`config.mk`:
```
export PLATFORM = asap7
export DESIGN_NAME = aes_key_schedule_mem
export DESIGN_NICKNAME = d
export VERILOG_FILES = /design/src/rtl/aes_key_schedule_mem_pkg.sv /design/src/rtl/aes_ks_ram.sv /design/src/rtl/aes_key_schedule_mem.sv
export SDC_FILE = /design/constraint.sdc
export NUM_CORES = 1
export LEC_CHECK = 0
export BUFFER_PORTS_ARGS = -buffer_cell BUFx2_ASAP7_75t_R
export CAP_MARGIN = 20
export CORE_UTILIZATION = 60
export CORNER = BC
export DETAILED_ROUTE_END_ITERATION = 12
export GPL_TIMING_DRIVEN = 0
export PLACE_DENSITY = 0.76
export SLEW_MARGIN = 20
export SYNTH_ARGS = -nofsm -noshare
export SYNTH_HDL_FRONTEND = slang
export SYNTH_HIERARCHICAL = 1
export SYNTH_MINIMUM_KEEP_SIZE = 0
export SYNTH_SLANG_ARGS = --single-unit
```
`constraint.sdc`:
```
# times in ps, capacitances in fF
create_clock -name clk -period 814 [get_ports clk]
set_input_delay 244.2 -clock clk [delete_from_list [all_inputs] [get_ports clk]]
set_output_delay 244.2 -clock clk [all_outputs]
set_load 10 [all_outputs]
```
`src/rtl/aes_key_schedule_mem_pkg.sv`:
```
// ------------------------------------------------------------------
// aes_key_schedule_mem_pkg : AES key-schedule store constants, state type
// Rev 1.0
// ------------------------------------------------------------------
`default_nettype none

package aes_key_schedule_mem_pkg;

  localparam int AES_NUM_ROUNDS      = 10;
  localparam int AES_BYTES_PER_ROUND = 16;
  localparam int AES_KS_DEPTH        = (AES_NUM_ROUNDS + 1) * AES_BYTES_PER_ROUND;

  typedef enum logic [1:0] {
    ST_IDLE  = 2'd0,
    ST_LOAD  = 2'd1,
    ST_READY = 2'd2,
    ST_READ  = 2'd3
  } ks_state_e;

endpackage

`default_nettype wire

```
`src/rtl/aes_ks_ram.sv`:
```
// ------------------------------------------------------------------
// aes_ks_ram : single-port synchronous RAM with registered read port
// Rev 1.0
// ------------------------------------------------------------------
`default_nettype none

module aes_ks_ram
  import aes_key_schedule_mem_pkg::*;
#(
  parameter int DEPTH = AES_KS_DEPTH
) (
  input  logic       clk,
  input  logic       rst,
  input  logic       i_we,
  input  logic       i_re,
  input  logic [7:0] i_addr,
  input  logic [7:0] i_wdata,
  output logic [7:0] o_rdata
);

  logic [7:0] r_mem [0:DEPTH-1];
  logic [7:0] r_rdata;

  // Storage itself is never reset; only the output register is.
  always_ff @(posedge clk) begin
    if (i_we) begin
      r_mem[i_addr] <= i_wdata;
    end
  end

  always_ff @(posedge clk) begin
    if (!rst) begin
      r_rdata <= 8'd0;
    end else if (i_re) begin
      r_rdata <= r_mem[i_addr];
    end
  end

  assign o_rdata = r_rdata;

endmodule

`default_nettype wire

```
`src/rtl/aes_key_schedule_mem.sv`:
```
// ------------------------------------------------------------------
// aes_key_schedule_mem : captures 176 expanded key bytes, replays fwd/rev
// Rev 1.0
// ------------------------------------------------------------------
`default_nettype none

module aes_key_schedule_mem
  import aes_key_schedule_mem_pkg::*;
#(
  parameter int NUM_ROUNDS      = AES_NUM_ROUNDS,
  parameter int BYTES_PER_ROUND = AES_BYTES_PER_ROUND,
  parameter int DEPTH           = (NUM_ROUNDS + 1) * BYTES_PER_ROUND
) (
  input  logic       clk,
  input  logic       rst,
  input  logic       i_wr_start,
  input  logic       i_wr_en,
  input  logic [7:0] i_key_byte_in,
  input  logic       i_rd_start,
  input  logic       i_decrypt,
  input  logic       i_rd_en,
  output logic [7:0] o_rd_data,
  output logic       o_rd_valid,
  output logic [3:0] o_rd_round,
  output logic       o_rd_last,
  output logic       o_key_ready,
  output logic       o_busy
);

  localparam logic [7:0] c_LAST_ADDR  = 8'(DEPTH - 1);
  localparam logic [3:0] c_LAST_ROUND = 4'(NUM_ROUNDS);
  localparam logic [3:0] c_LAST_BYTE  = 4'(BYTES_PER_ROUND - 1);

  ks_state_e  r_state;
  logic [7:0] r_wr_cnt;
  logic [3:0] r_round;
  logic [3:0] r_byte;
  logic       r_decrypt;
  logic       r_key_ready;
  logic       r_rd_valid;
  logic       r_rd_last;
  logic [3:0] r_rd_round;

  logic       w_we;
  logic       w_rd_req;
  logic       w_final;
  logic [7:0] w_raddr;
  logic [7:0] w_addr;

  // wr_start outranks everything, so a read is never issued on its cycle.
  assign w_rd_req = (r_state == ST_READ) && i_rd_en && !i_wr_start;
  assign w_we     = i_wr_en && (i_wr_start || (r_state == ST_LOAD));
  assign w_final  = (r_byte == c_LAST_BYTE) &&
                    (r_round == (r_decrypt ? 4'd0 : c_LAST_ROUND));
  assign w_raddr  = {r_round, 4'b0000} + {4'b0000, r_byte};
  assign w_addr   = w_we ? (i_wr_start ? 8'd0 : r_wr_cnt) : w_raddr;

  always_ff @(posedge clk) begin
    if (!rst) begin
      r_state     <= ST_IDLE;
      r_wr_cnt    <= 8'd0;
      r_round     <= 4'd0;
      r_byte      <= 4'd0;
      r_decrypt   <= 1'b0;
      r_key_ready <= 1'b0;
      r_rd_valid  <= 1'b0;
      r_rd_last   <= 1'b0;
      r_rd_round  <= 4'd0;
    end else begin
      r_rd_valid <= w_rd_req;
      r_rd_last  <= w_rd_req && w_final;
      if (w_rd_req) begin
        r_rd_round <= r_round;
      end

      if (i_wr_start) begin
        r_state     <= ST_LOAD;
        r_key_ready <= 1'b0;
        r_wr_cnt    <= i_wr_en ? 8'd1 : 8'd0;
      end else begin
        case (r_state)
          ST_LOAD: begin
            if (i_wr_en) begin
              if (r_wr_cnt == c_LAST_ADDR) begin
                r_state     <= ST_READY;
                r_key_ready <= 1'b1;
                r_wr_cnt    <= 8'd0;
              end else begin
                r_wr_cnt <= r_wr_cnt + 8'd1;
              end
            end
          end
          ST_READY: begin
            if (i_rd_start) begin
              r_decrypt <= i_decrypt;
              r_round   <= i_decrypt ? c_LAST_ROUND : 4'd0;
              r_byte    <= 4'd0;
              r_state   <= ST_READ;
            end
          end
          ST_READ: begin
            if (i_rd_en) begin
              r_byte <= r_byte + 4'd1;
              if (w_final) begin
                r_state <= ST_READY;
              end else if (r_byte == c_LAST_BYTE) begin
                r_round <= r_decrypt ? (r_round - 4'd1) : (r_round + 4'd1);
              end
            end
          end
          default: begin
          end
        endcase
      end
    end
  end

  aes_ks_ram #(
    .DEPTH (DEPTH)
  ) u_ram (
    .clk     (clk),
    .rst     (rst),
    .i_we    (w_we),
    .i_re    (w_rd_req),
    .i_addr  (w_addr),
    .i_wdata (i_key_byte_in),
    .o_rdata (o_rd_data)
  );

  assign o_rd_valid  = r_rd_valid;
  assign o_rd_last   = r_rd_last;
  assign o_rd_round  = r_rd_round;
  assign o_key_ready = r_key_ready;
  assign o_busy      = (r_state == ST_LOAD) || (r_state == ST_READ);

endmodule

`default_nettype wire

```
==> results of run 1 <==
[cells by family (layout without fill, tap and decap cells)]
group,after synthesis,in the layout
buffers and inverters,1431,1583
AND/OR/NAND/NOR,2620,2620
flip-flops,1442,1442
XOR/XNOR,3,3
AO/OA/AOI/OAI,2320,2320
adder cells (fa/ha/maj),1,1
[synth_stat cells, drive strengths merged]
cell type / instances
FA: 1
NOR3: 1
AO33: 8
AND2: 70
AO32: 2
AO21: 1340
OA33: 48
AOI21: 6
OR5: 3
OR4: 136
AO22: 38
OAI22: 8
OAI21: 5
BUF: 699
OA21: 148
XNOR2: 3
OA22: 12
INV: 732
OR2: 21
AND3: 119
OR3: 34
AOI221: 1
DFFHQN: 1442
OA211: 701
AOI22: 1
NAND2: 885
AOI211: 2
AND4: 60
NOR2: 1291
[sequential cells by signal, summed over array words and instances (netlist names)]
name / cells
r_round: 4
o_key_ready: 1
o_rd_round: 4
r_decrypt: 1
o_rd_last: 1
u_ram/r_mem: 1408
r_byte: 4
r_state: 2
u_ram/o_rdata: 8
o_rd_valid: 1
r_wr_cnt: 8
[layout by cell type, fill, tap and decap left out, drive strengths merged, types with 38 or more instances in the layout]
master  count
OA33       48
AND3      119
OR4       136
NOR2     1291
AO21     1340
AND4       60
AND2       70
NAND2     885
AO22       38
OA21      148
DFFHQN   1442
BUF       841
INV       742
OA211     701
[layout make-up]
class	instances	area [sq um]
Buffer	699	52.8
Clock inverter	10	1.02
Fill cell	8526	590
Clock buffer	120	31.2
Inverter	732	32.1
Multi-Input combinational cell	4944	465
Timing Repair Buffer	22	1.60
Tap cell	371	10.8
Sequential cell	1442	420
[per-layer routing]
| metal | global-route usage, % | wire length, um | up-vias |
|---|---|---|---|
| M7 | 0.0954 | 34 | - |
| M6 | 0 | 172 | 17 |
| M5 | 8.74 | 2370 | 168 |
| M4 | 13.4 | 7410 | 1505 |
| M3 | 41.8 | 15100 | 8869 |
| M2 | 45.8 | 9600 | 41500 |
| M1 | - | - | 26100 |
[report_power, final]
| group | leakage (nW) | internal [mW] | switching (mW) |
|---|---|---|---|
| combinational | 491 | 0.0780 | 0.126 |
| clock | 31.6 | 1.08 | 0.973 |
| sequential | 183 | 2.69 | 0.0128 |
[critical path, delay by kind of cell]
kind                   cells  cell delay, ps
AND/OR/NAND/NOR            5             120
AO/OA/AOI/OAI              3              87
buffers and inverters      7             252
[stage by stage]
step | util [%] | total power, mW | hold slack [ps] | cell area (sq um)
detailed placement | 61.2 | 2.99 | 44.7 | 983
finish | 63.2 | 4.96 | 45.3 | 1020
global placement | 61.2 | 2.99 | 44.5 | 983
global route | 63.2 | 5.00 | 45.5 | 1020
CTS | 63.2 | 4.93 | 45.2 | 1020
floorplan | - | 2.94 | 42.7 | 971
[worst max-delay path by stage]
stage                                         end  slack [ps]  cells past startpoint
detailed placement  u_ram/r_mem[115][1]$_DFFE_PP_          94                     15
floorplan           u_ram/o_rdata[5]$_SDFFE_PN0P_         241                     14
global placement    u_ram/r_mem[115][5]$_DFFE_PP_          95                     15
finish              u_ram/r_mem[115][5]$_DFFE_PP_         147                     15
global route        u_ram/r_mem[115][5]$_DFFE_PP_         166                     15
CTS                 u_ram/r_mem[115][5]$_DFFE_PP_         187                     15
==> summary.txt, run 1 <==
STA
  – Fmax: 1.50 GHz
  – RSZ-0062 raised after global routing: false
  – Relative max-transition margin: 61.8%
  – Number of setup violations in the final report: 0
  – Measured slew at the worst slew-check pin: 122 ps
  – Clk_skew: 9.84 ps
  – Slew Limit Fails: 0
  – Fin. Hold Viols: 0
  – Final period utilization: 82.0%
  – Post-route setup TNS: 0 ps
  – Crit path time final: 667 ps
  – Fin worst setup slack: 147 ps

Global route
  – GRT overflow: 0
  – Largest net degree at the start of global routing: 27
  – First-pass GRT wire length: 45700 um
  – Total GRT Usage: 22.2%
  – Vias in the first global route: 62.8k

Worst setup path
  – WP data required: 886 ps
  – Critical path's slowest cell: OAI22x1
  – CP max FO: 15
  – Kind of critical path: input pin to flop
  – Critical path arrival: 739 ps
  – R2R Path Start: r_state[1]$_SDFFE_PP0P_
  – Kind of launch point of the worst setup path: input pin
  – Crit. Startpoint: i_wr_en
  – RR Endpoint: u_ram/r_mem[115][5]$_DFFE_PP_
  – Cell mode on critical path: BUFx2
  – R2R setup slack: 263 ps
  – Crit-path max cell delay: 52 ps
  – Crit. End Element: flop
  – R2R depth: 15
  – CP Cell Sequence: BUFx2 -> NAND2x1 -> NOR2x1 -> AO21x1 -> BUFx2 -> OAI22x1 -> BUFx2 -> BUFx2 -> BUFx2 -> AND4x1 -> BUFx2 -> BUFx2 -> NAND2x1 -> NAND2x1 -> OA21x2

Power
  – VDD IR max: 2.17 mV
  – Leak Pwr: 706 nW
  – PwrDens: 4880 mW/mm^2

Synthesis
  – Mapped Cells: 7817
  – Synth Net Count: 7833
  – Synthesized cell area: 971 sq um
  – Synthesized area per cell: 0.124 sq um
  – Post-synthesis compound-gate area fraction: 23.9%
  – Cell taking the most area after synthesis: DFFHQNx1
  – Post-synthesis adder-cell area fraction: 0.0210%
  – Top area cells in the synthesized netlist: DFFHQNx1 43%, AO21x1 12%, NOR2x1 12%
  – Yosys reg bits: 1442
  – Register area share after synthesis: 43.3%
  – Largest family of logic cells by synthesized area: compound AO/OA/AOI/OAI gates
  – Synthesis warning total: 33
  – Synth cell types: 36
  – Top cell type's share of synthesized area: 43.3%
  – Simple-gate share of the synthesized area: 23.9%
  – Xor/xnor share of the synthesized area: 0.0496%

Status
  – Status: finished, final reports clean

Floorplan
  – Die H: 42.2 um
  – Initial Util: 60.5%
  – Core area: 0.00161 sq mm
  – Row Count: 148
  – Io pins: 31
  – Die W: 42.2 um
  – Total die area: 0.00178 sq mm

Finish
  – Share of layout cells above drive strength 1: 23.4%
  – Layout area overhead: 4.60%
  – Antenna cells: 0
  – Nets@finish: 7931
  – Post-layout instance count excluding filler cells: 8340

Place
  – DP HPWL: 25600 um
  – I/O Buffers: 22
  – Total placed cells including tap cells: 8210
  – RD Place Congestion: 0.755
  – DP Worst Slack: 94.1 ps

Route
  – Post-route antenna net violation count: 0
  – DRC Markers: 0
  – Via count: 78.1k
  – Drt total wl: 34700 um
  – First-pass iteration count of the detailed router: 7
  – Initial drt markers: 2561
  – Wirelength per Cell: 4.16 um
  – Vias/cell: 9.37

Job
  – Max cap viols: 0

Clocking
  – Clock buffer count from CTS: 74
  – Clock latency on the worst-skew pair: 85 ps
  – H-tree Lvls: 3
  – Hold Buf Count CTS: 0
  – CTS sink cnt: 1442
  – Clk slew on worst S/H paths: 14 ps
  – Post CTS Setup Buffer Count: 0
  – Post-cts resize count: 0
  – Root Buffer: BUFx8
  – Clk buf depth: 3
  – CTS tree: built

Hold path
  – Hold path endpoint: u_ram/r_mem[131][7]$_DFFE_PP_
  – Hold Crit Depth: 2
  – Worst Hold Launch: u_ram/r_mem[131][7]$_DFFE_PP_
  – HP Class: flop to flop
No activity file was read; power rests on OpenSTA's default activity.
==> run 2, diff against run 1 <==
--- a/config.mk
+++ b/config.mk
@@ -5,6 +5,7 @@
 export SDC_FILE = /design/constraint.sdc
 export NUM_CORES = 1
 export LEC_CHECK = 0
+export ABC_AREA = 1
 export BUFFER_PORTS_ARGS = -buffer_cell BUFx2_ASAP7_75t_R
 export CAP_MARGIN = 20
 export CORE_UTILIZATION = 60
==> constraint.sdc (replaced) <==
# times in ps, capacitances in fF
create_clock -name clk -period 640 [get_ports clk]
set_input_delay 192 -clock clk [delete_from_list [all_inputs] [get_ports clk]]
set_output_delay 192 -clock clk [all_outputs]
set_load 10 [all_outputs]
==> summary.txt, run 2 <==
Floorplan
  – Row Count: 154
  – Total die area: 0.00192 sq mm
  – Core area: 0.00174 sq mm
  – Initial Util: 60.4%
  – Die H: 43.8 um
  – Die W: 43.8 um
  – Io pins: 31

Place
  – DP HPWL: 23800 um
  – I/O Buffers: 21
  – RD Place Congestion: 0.669
  – Placed Area: 0.00106 sq mm
  – DP Worst Slack: 77.8 ps

Synthesis
  – Register area share after synthesis: 40.1%
  – Mapped Cells: 7970
  – Top area cells in the synthesized netlist: DFFHQNx1 40%, NOR2x1 14%, OA21x2 10%
  – Top-count cell post-synth: NOR2x1
  – Top cell type's share of synthesized area: 40.1%
  – Post-synth ARST share: 0%
  – Synth Net Count: 7986
  – Synthesis warning total: 33
  – Commonest cells post-synth: 1721 x NOR2x1, 1442 x DFFHQNx1, 1156 x NAND2x1
  – Yosys reg bits: 1442
  – Synth Flop Type: DFFHQNx1
  – Synth cell types: 41
  – Synthesized cell area: 0.00105 sq mm
  – Synthesized area per cell: 0.132 sq um
  – Cell taking the most area after synthesis: DFFHQNx1

Power
  – PwrDens: 5770 mW/mm^2
  – Switch Pwr: 1.48 mW
  – P_int: 4.85 mW
  – Sw Share: 23.3%
  – Final Power: 6.32 mW
  – Power share of the clock group: 42.3%
  – Leak Pwr: 792 nW
  – VDD IR max: 5.34 mV
  – Comb power frac: 3.9%
  – Seq pwr share: 53.8%

Finish
  – Fillers: 9046
  – Register area: 420 sq um
  – Finished Cell Area: 0.00110 sq mm
  – Share of layout cells above drive strength 1: 25.4%
  – Largest register FFs: 1408
  – Nets@finish: 8084
  – Largest reg by FF count: u_ram/r_mem
  – Layout area overhead: 4.44%
  – Antenna cells: 0
  – Commonest non-fill, non-tap cells in the layout: 1721 x NOR2x1, 1442 x DFFHQNx1, 1156 x NAND2x1
  – Multi-input logic area: 562 sq um
  – Most common cell after layout, fill and taps aside: NOR2x1

Worst setup path
  – CP Cell Sequence: BUFx2 -> AND3x1 -> NOR2x1 -> AO22x1 -> BUFx6f -> INVx3 -> BUFx6f -> NAND2x1 -> BUFx2 -> OAI22x1 -> OAI21x1 -> NAND2x1 -> OAI21x1 -> NAND3x1 -> NOR2x1 -> AOI21x1
  – Buffer and inverter count on the worst path: 5
  – WP data required: 713 ps
  – Kind of critical path: input pin to flop
  – Crit. End Element: flop
  – Critical path arrival: 567 ps
  – Levels on crit path: 16
  – Critical path's slowest cell: BUFx2
  – Critical path's top delay family: simple AND/OR/NAND/NOR gates
  – R2R depth: 16
  – Kind of launch point of the worst setup path: input pin
  – Crit-path max cell delay: 53 ps
  – CP max FO: 10

STA
  – Fmax: 2.02 GHz
  – Crit path time final: 495 ps
  – Clk_skew: 11.8 ps
  – Post-route setup TNS: 0 ps
  – Slew Limit Fails: 0
  – Final period utilization: 77.3%
  – RSZ-0062 raised after global routing: false
  – Fin. Hold Viols: 0
  – Relative max-transition margin: 59.8%
  – Fin worst setup slack: 145 ps
  – Final hold slack: 44.6 ps
  – Number of setup violations in the final report: 0
  – Measured slew at the worst slew-check pin: 129 ps

Clocking
  – Hold Buf Count CTS: 0
  – Clock buffer count from CTS: 75
  – Root Buffer: BUFx8
  – Clock latency on the worst-skew pair: 89 ps
  – Post-cts resize count: 0
  – CTS tree: built
  – Post CTS Setup Buffer Count: 0
  – Clk slew on worst S/H paths: 15 ps
  – H-tree Lvls: 3
  – CTS sink cnt: 1442
  – Clk buf depth: 3

Global route
  – Total GRT Usage: 20.1%
  – Vias in the first global route: 62.9k
  – Grt peak-use layer: M2
  – Routing usage on M2: 44.7%
  – First-pass GRT wire length: 44600 um
  – GRT overflow: 0
  – M3 Track Usage GR: 39.8%
  – Largest net degree at the start of global routing: 27
  – M4 usage: 9.70%

Hold path
  – Hold Crit Depth: 2
  – HP Class: flop to flop

Route
  – DRC Markers: 0
  – Wirelength per Cell: 3.90 um
  – Vias/cell: 8.95
  – Post-route antenna net violation count: 0
  – Initial drt markers: 1301
  – Drt total wl: 33200 um
  – Via count: 76.2k
  – First-pass iteration count of the detailed router: 5

Status
  – Status: finished, final reports clean

Job
  – Max cap viols: 0
==> run 2: cell count changes after synthesis, moves of 430 or more <==
cell and delta:
AO21x1 -975, OA211x2 -696, OA21x2 +922, OAI21x1 +605, INVx1 -567, NOR2x1 +430
==> run 2: cell families after synthesis <==
| logic type | share of synthesized area (%) |
|---|---|
| XOR/XNOR | 0.0765 |
| AND/OR/NAND/NOR | 26.8 |
| buffers and inverters | 6.32 |
| flip-flops | 40.1 |
| AO/OA/AOI/OAI | 26.7 |
| adder cells (fa/ha/maj) | 0.0195 |
==> run 2: stage by stage <==
step / util (%) / std cells
after floorplan: - / 7970
after global placement: 61.1 / 8377
after detailed placement: 61.1 / 8377
after CTS: 63.1 / 8514
after global routing: 63.1 / 8514
final: 63.1 / 8514
==> run 2: area by class of cell <==
class | count | area share, %
clock inverters | 22 | 0.256
flip-flops and latches | 1442 | 38.4
well taps | 386 | 1.03
clock buffers | 115 | 2.83
repair buffers | 21 | 0.140
multi-input cells | 5702 | 51.3
inverters | 173 | 0.722
plain buffers | 653 | 5.33
==> run 2: per-layer routing <==
metal / wire, um / share of wire (%)
M2: 10700 / 32
M3: 15500 / 47
M5: 1140 / 3.4
M6: 55 / 0.17
M4: 5830 / 18
M7: 11 / 0.033
==> run 2: final timing paths <==
path / from / to / slack (ps)
min: u_ram/r_mem[151][7]$_DFFE_PP_ / u_ram/r_mem[151][7]$_DFFE_PP_ / 45
min reg2reg: u_ram/r_mem[151][7]$_DFFE_PP_ / u_ram/r_mem[151][7]$_DFFE_PP_ / 45
max: i_wr_en / u_ram/o_rdata[1]$_SDFFE_PN0P_ / 145
max reg2reg: r_state[0]$_SDFFE_PN0P_ / u_ram/o_rdata[1]$_SDFFE_PN0P_ / 191
==> run 2: power groups by stage <==
stage / sequential [mW] / combinational [mW] / clock (mW)
2_1_floorplan: 3.53 / 0.171 / 0
3_3_place_gp: 3.53 / 0.239 / 0
3_5_place_dp: 3.53 / 0.240 / 0
4_1_cts: 3.41 / 0.240 / 2.65
5_1_grt: 3.40 / 0.249 / 2.75
6_report: 3.40 / 0.249 / 2.67
==> run 2: tightest hold or removal path, stage by stage (launching register included) <==
cell	delay (ps)
DFFHQNx1	35
INVx1	7
AO21x1	15
==> run 3, diff against run 2 <==
--- a/config.mk
+++ b/config.mk
@@ -5,10 +5,10 @@
 export SDC_FILE = /design/constraint.sdc
 export NUM_CORES = 1
 export LEC_CHECK = 0
-export ABC_AREA = 1
+export ABC_AREA = 0
 export BUFFER_PORTS_ARGS = -buffer_cell BUFx2_ASAP7_75t_R
 export CAP_MARGIN = 20
-export CORE_UTILIZATION = 60
+export CORE_UTILIZATION = 57
 export CORNER = BC
 export DETAILED_ROUTE_END_ITERATION = 12
 export GPL_TIMING_DRIVEN = 0
==> constraint.sdc (replaced) <==
# times in ps, capacitances in fF
create_clock -name clk -period 430 [get_ports clk]
set_input_delay 129 -clock clk [delete_from_list [all_inputs] [get_ports clk]]
set_output_delay 129 -clock clk [all_outputs]
set_load 10 [all_outputs]
==> summary.txt, run 3 (same netlist as run 1, synthesis figures left out) <==
Status
  – Status: finished, violations left
  – Failing checks: negative setup slack

Route
  – First-pass iteration count of the detailed router: 5
  – Drt total wl: 34200 um
  – Post-route antenna net violation count: 0
  – Via count: 77.5k
  – Initial drt markers: 2486
  – DRC Markers: 0
  – Vias/cell: 9.26
  – Wirelength per Cell: 4.09 um

Worst setup path
  – R2R setup slack: -16 ps
  – Crit-path max cell delay: 55 ps
  – Kind of critical path: input pin to flop
  – Critical path's slowest cell: NOR2x1
  – CP max FO: 10
  – Kind of launch point of the worst setup path: input pin
  – Crit. Startpoint: i_wr_en
  – RR Endpoint: u_ram/r_mem[93][6]$_DFFE_PP_
  – WP data required: 503 ps
  – Crit. End Element: flop
  – R2R depth: 15
  – Critical path arrival: 523 ps
  – R2R Path Start: r_state[1]$_SDFFE_PP0P_
  – CP Cell Sequence: BUFx2 -> NAND2x2 -> OR3x1 -> BUFx2 -> OAI22x1 -> BUFx3 -> INVx3 -> BUFx2 -> AND3x1 -> BUFx2 -> NAND2x1 -> NOR2x1 -> BUFx2 -> NOR2x1 -> AO21x1
  – Cell mode on critical path: BUFx2

Global route
  – Vias in the first global route: 62.8k
  – First-pass GRT wire length: 45000 um
  – Routing usage on M2: 42.3%
  – GRT overflow: 0
  – Total GRT Usage: 21.0%
  – Grt peak-use layer: M2
  – M4 usage: 13.7%
  – Largest net degree at the start of global routing: 28
  – M3 Track Usage GR: 39.5%

STA
  – Fin. Hold Viols: 0
  – Post-route setup TNS: -654 ps
  – Final period utilization: 105%
  – Crit path time final: 450 ps
  – Relative max-transition margin: 62.6%
  – RSZ-0062 raised after global routing: true
  – Fin worst setup slack: -20.1 ps
  – Measured slew at the worst slew-check pin: 120 ps
  – Slew Limit Fails: 0
  – Number of setup violations in the final report: 118
  – Fmax: 2.22 GHz
  – Clk_skew: 10.5 ps

Power
  – Sw Share: 22.9%
  – P_int: 7.25 mW
  – Switch Pwr: 2.15 mW
  – Leak Pwr: 714 nW
  – Power share of the clock group: 41.5%
  – Seq pwr share: 54.4%
  – Comb power frac: 4.2%
  – VDD IR max: 6.11 mV
  – PwrDens: 9190 mW/mm^2

Place
  – DP HPWL: 25300 um
  – RD Place Congestion: 0.788
  – DP Worst Slack: -135 ps
  – Placed Area: 984 sq um
  – Total placed cells including tap cells: 8220
  – I/O Buffers: 22

Hold path
  – HP Class: flop to flop
  – Worst Hold Launch: u_ram/r_mem[1][3]$_DFFE_PP_
  – Hold Crit Depth: 2
  – Hold path endpoint: u_ram/r_mem[1][3]$_DFFE_PP_

Floorplan
  – Die W: 43.3 um
  – Io pins: 31
  – Total die area: 0.00187 sq mm
  – Initial Util: 57.4%
  – Row Count: 152
  – Core area: 0.00169 sq mm
  – Die H: 43.3 um

Finish
  – Post-layout instance count excluding filler cells: 8367
  – Finished Core Util: 60.5%
  – Antenna cells: 0
  – Commonest non-fill, non-tap cells in the layout: 1442 x DFFHQNx1, 1331 x AO21x1, 1264 x NOR2x1
  – Nets@finish: 7945
  – Largest reg by FF count: u_ram/r_mem
  – Share of layout cells above drive strength 1: 24.3%
  – Layout area overhead: 5.35%
  – Fillers: 8748
  – Most common cell after layout, fill and taps aside: DFFHQNx1
  – Largest register FFs: 1408
  – Finished Cell Area: 0.00102 sq mm

Clocking
  – Hold Buf Count CTS: 0
  – CTS sink cnt: 1442
  – H-tree Lvls: 3
  – Clk slew on worst S/H paths: 14 ps
  – CTS tree: built
  – Clock buffer count from CTS: 74
  – Clk buf depth: 3
  – Clock latency on the worst-skew pair: 91 ps
  – Root Buffer: BUFx8

Job
  – Max cap viols: 0
## run 3: stage by stage
step	total power, mW	hold WS, ps
after CTS	9.35	45.1
after global placement	5.67	44.5
final	9.40	45.3
after global routing	9.49	45.9
after detailed placement	5.67	44.7
after floorplan	5.57	42.7
## run 3: cell type report
type	count	area [sq um]	share of cell area (%)
multi-input cells	4944	468	45.8
clock inverters	21	3.08	0.301
well taps	381	11.1	1.09
plain buffers	695	54.3	5.31
flip-flops and latches	1442	420	41.1
inverters	732	32.1	3.14
repair buffers	40	3.44	0.336
clock buffers	112	30.1	2.94
## run 3: power by group through the flow
stage / combinational (mW) / clock, mW / sequential (mW)
6_report: 0.392 / 3.90 / 5.11
2_1_floorplan: 0.270 / 0 / 5.29
4_1_cts: 0.373 / 3.86 / 5.12
3_3_place_gp: 0.370 / 0 / 5.30
5_1_grt: 0.391 / 3.99 / 5.10
3_5_place_dp: 0.370 / 0 / 5.30
## run 3: worst max path at each step
| stage | depth (start not counted) | slack, ps | end |
|---|---|---|---|
| after floorplan | 14 | 1 | u_ram/o_rdata[5]$_SDFFE_PN0P_ |
| after global placement | 15 | -132 | u_ram/r_mem[115][5]$_DFFE_PP_ |
| after detailed placement | 15 | -135 | u_ram/r_mem[115][1]$_DFFE_PP_ |
| after CTS | 16 | -13 | u_ram/r_mem[93][6]$_DFFE_PP_ |
| after global routing | 15 | -13 | u_ram/r_mem[149][6]$_DFFE_PP_ |
| final | 15 | -20 | u_ram/r_mem[93][6]$_DFFE_PP_ |
## run 3: timing repair
item / in CTS / in global routing
pin swaps: 2 / 5
gates resized for setup: 61 / 52
gates cloned: 0 / 2
setup buffers: 6 / 10
endpoints found under the setup margin: 511 / 189
## run 3: critical path, delay by kind of cell
kind            cells  cell delay [ps]
compound gates      2               31
buf+inv             7              171
simple gates        6              170
## run 3: metal layers
metal,up-vias,routed length [um],part of all wire (%)
M7,-,148,0.43
M5,269,2010,5.9
M3,8519,14900,44
M1,26100,-,-
M2,41100,9370,27
M4,1401,7310,21
M6,53,429,1.3
